## src/rtl/fila_reader.sv

```systemverilog
// Drain side of the 8-entry byte queue: pops one byte at a time and offers it downstream on valid/ready.
// Optional build macro FILA_READER_SUM_EN adds sum_out, an XOR checksum of every byte accepted downstream.
module fila_reader #(
  parameter int DATA_W = 8,
  parameter int LEN_W  = 8,
  parameter int CNT_W  = 16
) (
  input  logic              clock,
  input  logic              reset,
  input  logic              enable,
  input  logic [LEN_W-1:0]  q_len,
  input  logic [DATA_W-1:0] q_data,
  output logic              q_deq,
  output logic [DATA_W-1:0] m_data,
  output logic              m_valid,
  input  logic              m_ready,
  output logic              busy,
`ifdef FILA_READER_SUM_EN
  output logic [DATA_W-1:0] sum_out,
`endif
  output logic [CNT_W-1:0]  count_out
);

  typedef enum logic [1:0] {
    IDLE = 2'd0,
    POP  = 2'd1,
    CAPT = 2'd2,
    HOLD = 2'd3
  } state_t;

  localparam logic [CNT_W-1:0] CNT_ONE = {{(CNT_W-1){1'b0}}, 1'b1};

  state_t            state_q, state_d;
  logic              q_deq_q, q_deq_d;
  logic [DATA_W-1:0] m_data_q, m_data_d;
  logic              m_valid_q, m_valid_d;
  logic              busy_q, busy_d;
  logic [CNT_W-1:0]  count_q, count_d;
  logic              accept;

  assign accept = (state_q == HOLD) && m_ready;

  always_comb begin
    state_d   = state_q;
    q_deq_d   = 1'b0;
    m_data_d  = m_data_q;
    m_valid_d = m_valid_q;
    count_d   = count_q;
    case (state_q)
      IDLE: begin
        if (enable && (q_len != '0)) begin
          q_deq_d = 1'b1;
          state_d = POP;
        end
      end
      // q_len is stale here: the queue only updates it at the edge ending this cycle.
      POP: state_d = CAPT;
      CAPT: begin
        m_data_d  = q_data;
        m_valid_d = 1'b1;
        state_d   = HOLD;
      end
      HOLD: begin
        if (m_ready) begin
          m_valid_d = 1'b0;
          count_d   = count_q + CNT_ONE;
          state_d   = IDLE;
        end
      end
      default: state_d = IDLE;
    endcase
    busy_d = (state_d != IDLE);
  end

  always_ff @(posedge clock or posedge reset) begin
    if (reset) begin
      state_q   <= IDLE;
      q_deq_q   <= 1'b0;
      m_data_q  <= '0;
      m_valid_q <= 1'b0;
      busy_q    <= 1'b0;
      count_q   <= '0;
    end else begin
      state_q   <= state_d;
      q_deq_q   <= q_deq_d;
      m_data_q  <= m_data_d;
      m_valid_q <= m_valid_d;
      busy_q    <= busy_d;
      count_q   <= count_d;
    end
  end

`ifdef FILA_READER_SUM_EN
  logic [DATA_W-1:0] sum_q, sum_d;

  always_comb begin
    sum_d = sum_q;
    if (accept) begin
      sum_d = sum_q ^ m_data_q;
    end
  end

  always_ff @(posedge clock or posedge reset) begin
    if (reset) begin
      sum_q <= '0;
    end else begin
      sum_q <= sum_d;
    end
  end

  assign sum_out = sum_q;
`else
  logic unused_accept;
  assign unused_accept = accept;
`endif

  assign q_deq     = q_deq_q;
  assign m_data    = m_data_q;
  assign m_valid   = m_valid_q;
  assign busy      = busy_q;
  assign count_out = count_q;

endmodule

```

## config.mk

```make
export PLATFORM = ihp-sg13g2
export DESIGN_NAME = fila_reader
export DESIGN_NICKNAME = d
export VERILOG_FILES = /design/src/rtl/fila_reader.sv
export SDC_FILE = /design/constraint.sdc
export NUM_CORES = 1
export LEC_CHECK = 0
export BUFFER_PORTS_ARGS = -buffer_cell sg13g2_buf_1
export CAP_MARGIN = 25
export CELL_PAD_IN_SITES_DETAIL_PLACEMENT = 0
export CELL_PAD_IN_SITES_GLOBAL_PLACEMENT = 1
export CORE_MARGIN = 17
export CORE_UTILIZATION = 40
export CTS_CLUSTER_DIAMETER = 150
export DETAILED_ROUTE_END_ITERATION = 12
export GPL_TIMING_DRIVEN = 1
export PLACE_DENSITY = 0.78
export SLEW_MARGIN = 20
export SYNTH_ARGS = -nofsm -noshare
export SYNTH_HDL_FRONTEND = slang
export SYNTH_SLANG_ARGS = --single-unit
export TNS_END_PERCENT = 30
```

## constraint.sdc

```tcl
create_clock -name clock -period 1.25 [get_ports clock]
set_input_delay 0.25 -clock clock [delete_from_list [all_inputs] [get_ports clock]]
set_output_delay 0.25 -clock clock [all_outputs]
set_load 0.05 [all_outputs]
```

# Word level (Yosys, flattened, before mapping)
# Index checks and enable logic that the tools add are counted.
# Widths: inputs -> output; s select.
[totals] regBits=29 latchBits=0 ramBits=0 romBits=0 inputBits=20 output_inout_bits=27 elab_cells=25 memories=0
[op_classes] addsub=1 mul=0 div_mod_pow=0 magnitude_cmp=0 eq_ne=4 shifts=0 n_mux=7 bitwise=0 n_reduce_logical=7
[ops] operator="$add 16x1->16 const B" count=1
[ops] operator="$pmux 2 s4" count=1
[ops] operator="$reduce_bool 8->1" count=1
[ops] operator="$eq 2x2->1 const B" count=2
[ops] operator="$mux 2" count=2
[ops] operator="$reduce_and 2->1" count=2
[ops] operator="$reduce_bool 2->1" count=2
[ops] operator="$mux 1" count=3
[ops] operator="$eq 2x1->1 const B" count=1
[ops] operator="$logic_not 2->1" count=1
[ops] operator="$ne 2x2->1 const B" count=1
[ops] operator="$pmux 1 s2" count=1
[ops] operator="$logic_and 1x1->1" count=1

# Longest topological paths before layout
# Gate-level depths: netlist of run 1.
[logic_depth] ltp_word=5 depth_mapped=4 ltp_nobuf=4

# Least setup slack after synthesis of run 1
# No wires, ideal clock.
[synth_timing] path_type="flip-flop to flip-flop" startpoint="register count_q[3] (netlist: count_out[3])" endpoint="register count_q[15] (netlist: count_out[15])" setup_ns=0.129 arrival_ns=1.025 t_required_ns=1.121 slack_ns=0.096 stages_incl_launch_ff=5 n_path_buf=0 period_less_slack_ns=1.154 cell_sequence="dfrbpq_1 -> nand4_1 -> nor4_2 -> nand4_1 -> xnor2_1"
[synth_between] elab_chain_cells=1
[synth_rtl] item="from (decl)" line_no="38" text="logic [CNT_W-1:0] count_q, count_d;"
[synth_rtl] item="from (signal assigned)" line_no="89" text="count_q <= count_d;"
[synth_rtl] item="$add 16x1->16" line_no="66" text="count_d = count_q + CNT_ONE;"
# Every way passes these cells.
# A chain may end at the register's enable or synchronous reset.

# Final worst setup path of run 1
[layout_timing] startpoint="register state_q[1]" endpoint="register count_q[10] (netlist: count_out[10])"
[layout_between] elab_chain_cells=2
[layout_rtl] item="from (decl)" line_no="33" text="state_t state_q, state_d;"
[layout_rtl] item="from (signal assigned)" line_no="84" text="state_q <= state_d;"
[layout_rtl] item="$eq 2x2->1" line_no="49" text="case (state_q)"
[layout_rtl] item="$reduce_and 2->1 (no line)"
# Every way passes these cells.

==> impl_metrics.yaml, run 1 <==
outcome:
  outcome: "complete, no violations"
clocking:
  cts.sinks: 29
  hold_buffers: 0
  clock_latency_ns: 0.21
  cts_made_buffers: 9
  cts_root_buf: "buf_4"
  cts_tree: "done"
  cts_setup_buffers: 0
  clockBufferDepth: 2
  clk_pin_slew_ns: 0.04
  cts.repair.resized: 0
  htree_levels: 3
power_and_ir_drop:
  leakage_nw: 154.4
  powerDensity_nw_per_um2: 1157
  vdd_drop_max_mv: 16.25
placed_design:
  gp_congestion: 0.5426
  dp_hpwl_um: 3123
  postPlaceCellArea_um2: 2535
  io_buffers: 46
  dp_worst_setup_slack_ns: 0.05609
worst_setup_path:
  critPathArrivalTime_ns: 1.20
  ff2ff_setup_slack_ns: 0.15
  reg2reg_depth: 5
  crit_path_end_kind: "flop"
  crit_fanout: 6
  crit_start: "state_q[1]"
  crit_path_end: "count_out[10]"
  required_ns: 1.35
  r2r-start: "state_q[1]"
  r2r-end: "count_out[10]"
  crit_path_start_kind: "flop"
  crit_type: "flop to flop"
drt:
  wirelength_um: 3824
  drtIter0Drc: 33
  vias: 850
  vias_per_cell: 5.484
  wl_metal3_um: 1644
  drc: 0
  drtAntennaViolNets: 0
  dr.pass1.iters: 3
  post_drt_wl_per_cell_um: 24.67
  wl_metal4_um: 0
  metal2_length_um: 2180
timing:
  setup_slack_ns: 0.1493
  period_minus_slack_ns: 1.101
  rsz0062_at_grt: "no"
  finClkSkew_ns: 0.004072
  setup_viol: 0
  final.setup.tns_ns: 0
  hold_ws_ns: 0.2266
  drv_fanout: 0
  hold_viol: 0
  slew_violations: 0
  tightest_slew_ns: 0.2291
  finalCritPeriodShare_pct: 88.06
  fmax_mhz: 908.5
  relSlewSlack_pct: 90.86
die:
  ioPinCount: 47
  num_rows: 18
  die_height_um: 107.7
  start_util_pct: 43.75
  die_area_um2: 11600
  nWellTaps: 0
  die_w_um: 107.7
  coreArea_um2: 4964
synthesis:
  synth_cell_types: 19
  synth_top_area_cell: "dfrbpq_1"
  yosysSeqAreaShare_pct: 65.41
  synth-main-ff-cell: "dfrbpq_1"
  syn_avg_cell_area_um2: 23.35
  synth_warnings: 1
  synth.most_common_cell: "dfrbpq_1"
  synthTopCellsByArea: "dfrbpq_1 65%, xnor2_1 7.4%, mux2_1 6.7%"
  synth_nets: 113
  netlist_instances: 93
  ys_top_cells_by_count: "29 x dfrbpq_1, 11 x xnor2_1, 9 x nand2_1, 8 x mux2_1, 7 x nand4_1"
  ys_ff_latch: 29
  synth_area_um2: 2172
  synth_top_area_share_pct: 65.41
grt:
  overflow: 0
  grt_pass1_vias: 953
  grt_usage_pct: 5.142
  grt_pass1_wl_um: 6192
  antenna_found_initial: 0
  grt_max_degree: 9
worst_hold_path:
  hp-start: "enable"
  holdPathStages: 3
  hp-class: "input port to flop"
flow_run:
  cap_violations: 0
final_layout:
  drive_gt1_share_pct: 7.742
  post-route-util_pct: 54.02
  diodes: 0
  nets: 174
  fin_area_um2: 2682
  area_growth_pct: 23.48
## metal layers
metal,vias to the layer above,global-route usage [%],share of wire (%)
Metal1,468,-,-
Metal2,382,13.26,57
Metal3,0,7.948,43
Metal4,0,0,0
Metal5,-,0,0
## where the power goes
group / internal, W / switching [W] / total, W
Combinational: 0.000269 / 0.000580 / 0.000850
Sequential: 0.00163 / 0.000137 / 0.00177
Clock: 0.000270 / 0.000219 / 0.000489
## cell families after synthesis
logic type / synth area share (%)
and+or+nand+nor: 14.54
DFF: 65.41
muxes: 6.683
AOI/OAI and AO/OA: 1.335
xor gates and xnor gates: 10.69
buffers and inverters: 1.337
## flip-flops by register name, indices dropped and copies added (netlist names)
name	cells
state_q	2
m_data	8
m_valid	1
q_deq	1
count_out	16
busy	1
## cell usage in the layout (no fill, tap or decap), types with 2 or more instances in the layout
master,synthesis,routed
inv_1,4,7
buf_1,1,51
nand3_1,5,5
xnor2_1,11,11
nor2_1,2,2
o21ai_1,2,2
nor4_1,2,2
nand2_1,9,9
dfrbpq_1,29,29
and3_1,2,2
xor2_1,5,5
mux2_1,8,8
buf_4,0,9
nand4_1,7,7
## critical path, stage by stage (launching register included)
cell,delay (ns)
dfrbpq_1,0.23
nand3_1,0.14
buf_1,0.14
nor3_2,0.18
nand4_1,0.18
xnor2_1,0.11
## layout make-up
class	count	area (um2)
inverters	4	21.77
clock buffers	9	130.6
repair buffers	51	370.1
clock inverters	3	16.33
multi-input cells	59	722.1
flip-flops and latches	29	1421
fillers	278	2283
## stage by stage
step                std cells  total power, W
floorplan                  93        0.002415
global placement          143        0.002629
detailed placement        143        0.002646
CTS                       155        0.003132
global route              155        0.003245
finish                    155        0.003104
## worst min path at each step
stage / to / slack (ns)
detailed placement: count_out[15] / 0.28
floorplan: state_q[0] / 0.27
finish: q_deq / 0.23
CTS: q_deq / 0.22
global route: m_data[3] / 0.21
global placement: count_out[15] / 0.27
Power figures use the tool's default switching activity.
==> run 2, diff against run 1 <==
--- a/config.mk
+++ b/config.mk
@@ -9,7 +9,6 @@
 export CAP_MARGIN = 25
 export CELL_PAD_IN_SITES_DETAIL_PLACEMENT = 0
 export CELL_PAD_IN_SITES_GLOBAL_PLACEMENT = 1
-export CORE_MARGIN = 17
 export CORE_UTILIZATION = 40
 export CTS_CLUSTER_DIAMETER = 150
 export DETAILED_ROUTE_END_ITERATION = 12
==> impl_metrics.yaml, run 2 (synthesized netlist as in run 1, its figures left out) <==
drt:
  dr.pass1.iters: 4
  drtAntennaViolNets: 0
  post_drt_wl_per_cell_um: 23.96
  drtIter0Drc: 24
  drc: 0
  wirelength_um: 3761
  vias_per_cell: 5.293
  vias: 831
worst_setup_path:
  path_cells: "nand4_1 -> nor4_2 -> nand4_1 -> xnor2_1"
  crit_type: "flop to flop"
  critPathTopFamily: "simple AND/OR/NAND/NOR gates"
  crit_buf_inv: 0
  required_ns: 1.34
  crit_path_end_kind: "flop"
  reg2reg_depth: 4
  critPathSlowestCell: "nor4_2"
  crit_fanout: 6
  critPathMaxStageDelay_ns: 0.26
  path_depth: 4
  path_common_cell: "nand4_1"
  crit_path_start_kind: "flop"
  critPathArrivalTime_ns: 1.19
placed_design:
  gp_congestion: 0.5448
  io_buffers: 46
  postPlaceCellArea_um2: 2553
  dp_hpwl_um: 3102
die:
  num_rows: 19
  die_w_um: 108.7
  nWellTaps: 0
  start_util_pct: 41.45
  ioPinCount: 47
  die_height_um: 108.7
  coreArea_um2: 5240
  die_area_um2: 11810
timing:
  finClkSkew_ns: 0.002830
  final.setup.tns_ns: 0
  setup_viol: 0
  rsz0062_at_grt: "no"
  period_minus_slack_ns: 1.099
  hold_viol: 0
  drv_fanout: 0
  slew_violations: 0
  tightest_slew_ns: 0.2305
  relSlewSlack_pct: 90.81
  finalCritPeriodShare_pct: 87.91
  fmax_mhz: 910.0
clocking:
  clk_pin_slew_ns: 0.04
  cts_made_buffers: 9
  clockBufferDepth: 2
  htree_levels: 3
  clock_latency_ns: 0.21
  cts.sinks: 29
  cts.repair.resized: 0
  cts_root_buf: "buf_4"
  cts_setup_buffers: 0
  hold_buffers: 0
  cts_tree: "done"
grt:
  grt_pass1_wl_um: 6112
  grt_usage_pct: 4.768
  antenna_found_initial: 0
  overflow: 0
  grt_max_degree: 9
  grt_pass1_vias: 912
flow_run:
  cap_violations: 0
final_layout:
  nets: 176
  fin_area_um2: 2700
  area_growth_pct: 24.31
  mostFrequentLayoutCells: "51 x buf_1, 29 x dfrbpq_1, 11 x xnor2_1, 9 x nand2_1, 9 x buf_4"
  drive_gt1_share_pct: 8.917
  final_common_cell: "buf_1"
  largest_reg_flops: 16
  diodes: 0
power_and_ir_drop:
  total_power_w: 0.003099
  vdd_drop_max_mv: 5.625
  leakage_nw: 169.8
  powerDensity_nw_per_um2: 1148
outcome:
  outcome: "complete, no violations"
worst_hold_path:
  holdPathStages: 3
  hp-class: "input port to flop"
==> run 2: cell count changes in the layout (fill, tap and decap cells not counted) <==
| cell | change |
|---|---|
| buf_2 | +2 |
==> run 2: metal layers <==
metal   vias up  track usage [%]  wire length (um)
Metal1      477                -                 -
Metal2      354            12.93              2244
Metal3        0            6.951              1517
Metal4        0                0                 0
Metal5        -                0                 0
==> run 2: final timing paths <==
path / startpoint / endpoint / slack, ns
setup / recovery: count_out[4] / count_out[15] / 0.15
hold / removal: enable / q_deq / 0.22
setup reg to reg: count_out[4] / count_out[15] / 0.15
hold reg to reg: count_out[15] / count_out[15] / 0.28
max in group asynchronous: reset / count_out[7] / 0.57
min in group asynchronous: reset / m_data[7] / 0.36
==> run 2: per-stage QoR <==
step | hold WS, ns | util [%] | worst slack, ns | instances
after floorplan | 0.2738 | - | 0.09631 | 93
after global placement | 0.2689 | 48.72 | 0.1054 | 145
after detailed placement | 0.2730 | 48.72 | 0.08143 | 145
after CTS | 0.2203 | 51.52 | 0.1182 | 157
after global routing | 0.2142 | 51.52 | 0.004696 | 157
final | 0.2243 | 51.52 | 0.1511 | 157
==> run 2: layout make-up <==
class / instances / area [um2]
clock buffer: 9 / 130.6
clock inverter: 3 / 16.33
fill: 305 / 2540
inverter: 4 / 21.77
multi-input combinational: 59 / 722.1
sequential: 29 / 1421
timing repair buffer: 53 / 388.3
==> run 2: worst reg2reg max path: cells and delay by family (launching register included) <==
kind | cells | stage delay (ns)
DFF | 1 | 0.25
xor gates and xnor gates | 1 | 0.12
and+or+nand+nor | 3 | 0.62
==> run 2: report_power, final <==
part           switching (W)  internal [W]  total (W)
clock               0.000211      0.000269   0.000480
sequential          0.000138       0.00163    0.00177
combinational       0.000582      0.000271   0.000853
total               0.000930       0.00217    0.00310
==> run 3, diff against run 2 <==
--- a/config.mk
+++ b/config.mk
@@ -13,6 +13,7 @@
 export CTS_CLUSTER_DIAMETER = 150
 export DETAILED_ROUTE_END_ITERATION = 12
 export GPL_TIMING_DRIVEN = 1
+export MAX_ROUTING_LAYER = Metal4
 export PLACE_DENSITY = 0.78
 export SLEW_MARGIN = 20
 export SYNTH_ARGS = -nofsm -noshare
==> impl_metrics.yaml, run 3 (synthesized netlist as in run 1, its figures left out) <==
drt:
  drtIter0Drc: 21
  vias_per_cell: 5.331
  vias: 837
  dr.pass1.iters: 4
  drtAntennaViolNets: 0
  wirelength_um: 3765
  drc: 0
  post_drt_wl_per_cell_um: 23.98
timing:
  setup_viol: 0
  finClkSkew_ns: 0.002829
  hold_viol: 0
  fmax_mhz: 897.8
  period_minus_slack_ns: 1.114
  tightest_slew_ns: 0.2325
  finalCritPeriodShare_pct: 89.11
  setup_slack_ns: 0.1361
  slew_violations: 0
  relSlewSlack_pct: 90.73
  final.setup.tns_ns: 0
  rsz0062_at_grt: "no"
  hold_ws_ns: 0.2247
  drv_fanout: 0
die:
  die_area_um2: 11810
  die_w_um: 108.7
  start_util_pct: 41.45
  coreArea_um2: 5240
  ioPinCount: 47
  die_height_um: 108.7
  nWellTaps: 0
  num_rows: 19
placed_design:
  dp_hpwl_um: 3102
  postPlaceCellArea_um2: 2553
  gp_congestion: 0.6803
  dp_worst_setup_slack_ns: 0.08143
  io_buffers: 46
worst_setup_path:
  reg2reg_depth: 4
  crit_buf_inv: 0
  crit_fanout: 6
  critPathTopFamily: "simple AND/OR/NAND/NOR gates"
  critPathMaxStageDelay_ns: 0.26
  crit_path_start_kind: "flop"
  path_cells: "nand4_1 -> nor4_2 -> nand4_1 -> xnor2_1"
  r2r-end: "count_out[15]"
  critPathSlowestCell: "nor4_2"
  r2r-start: "count_out[4]"
  ff2ff_setup_slack_ns: 0.14
  critPathArrivalTime_ns: 1.20
  crit_type: "flop to flop"
  path_common_cell: "nand4_1"
  crit_path_end_kind: "flop"
  required_ns: 1.34
power_and_ir_drop:
  leakage_nw: 169.8
  vdd_drop_max_mv: 5.658
  powerDensity_nw_per_um2: 1148
clocking:
  cts_made_buffers: 9
  clockBufferDepth: 2
  htree_levels: 3
  hold_buffers: 0
  cts_setup_buffers: 0
  cts.repair.resized: 0
  clock_latency_ns: 0.21
  clk_pin_slew_ns: 0.04
  cts_tree: "done"
  cts.sinks: 29
  cts_root_buf: "buf_4"
final_layout:
  largest_reg_flops: 16
  drive_gt1_share_pct: 8.917
  final_common_cell: "buf_1"
  nets: 176
  mostFrequentLayoutCells: "51 x buf_1, 29 x dfrbpq_1, 11 x xnor2_1, 9 x nand2_1, 9 x buf_4"
  diodes: 0
  area_growth_pct: 24.31
  fin_area_um2: 2700
  fillers: 305
flow_run:
  cap_violations: 0
grt:
  grt_pass1_vias: 919
  overflow: 0
  grt_usage_pct: 6.663
  grt_max_degree: 9
  antenna_found_initial: 0
  grt_pass1_wl_um: 6112
outcome:
  outcome: "complete, no violations"
worst_hold_path:
  holdPathStages: 3
  hp-start: "enable"
  hp-class: "input port to flop"
  whs_endpoint: "q_deq"
run 3: where the power goes:
group          total (W)  internal, W  switching [W]
Clock           0.000482     0.000270       0.000212
Sequential       0.00176      0.00163       0.000136
Combinational   0.000852     0.000271       0.000581
Total            0.00310      0.00217       0.000930
run 3: routing by layer:
layer   global-route usage [%]  vias to the layer above  wire length (um)
Metal1                       -                      480                 -
Metal2                   12.93                      357              2241
Metal3                   6.951                        0              1524
Metal4                       0                        0                 0
Metal5                       -                        -                 0
run 3: stage by stage:
stage               utilization (%)  cells  total power [W]
floorplan                         -     93         0.002415
global placement              48.72    145         0.002628
detailed placement            48.72    145         0.002651
CTS                           51.52    157         0.003140
global route                  51.52    157         0.003230
finish                        51.52    157         0.003099
run 3: area by class of cell:
type | count | area, um2 | share of cell area [%]
clock inverters | 3 | 16.33 | 0.6048
repair buffers | 53 | 388.3 | 14.38
flip-flops and latches | 29 | 1421 | 52.62
multi-input cells | 59 | 722.1 | 26.75
inverters | 4 | 21.77 | 0.8065
clock buffers | 9 | 130.6 | 4.839
run 3: worst max-delay path by stage:
stage	from	end	slack (ns)	cells after the start
final	count_out[4]	count_out[15]	0.14	4
after global routing	count_out[8]	count_out[15]	0.005	4
after CTS	count_out[8]	count_out[15]	0.12	4
after detailed placement	m_ready	count_out[10]	0.08	6
after global placement	m_ready	count_out[10]	0.11	6
after floorplan	count_out[3]	count_out[15]	0.1	4
run 3: tightest hold or removal path: stages:
cell     delay (ns)
buf_1          0.05
nand2_1        0.06
nor2_1         0.04
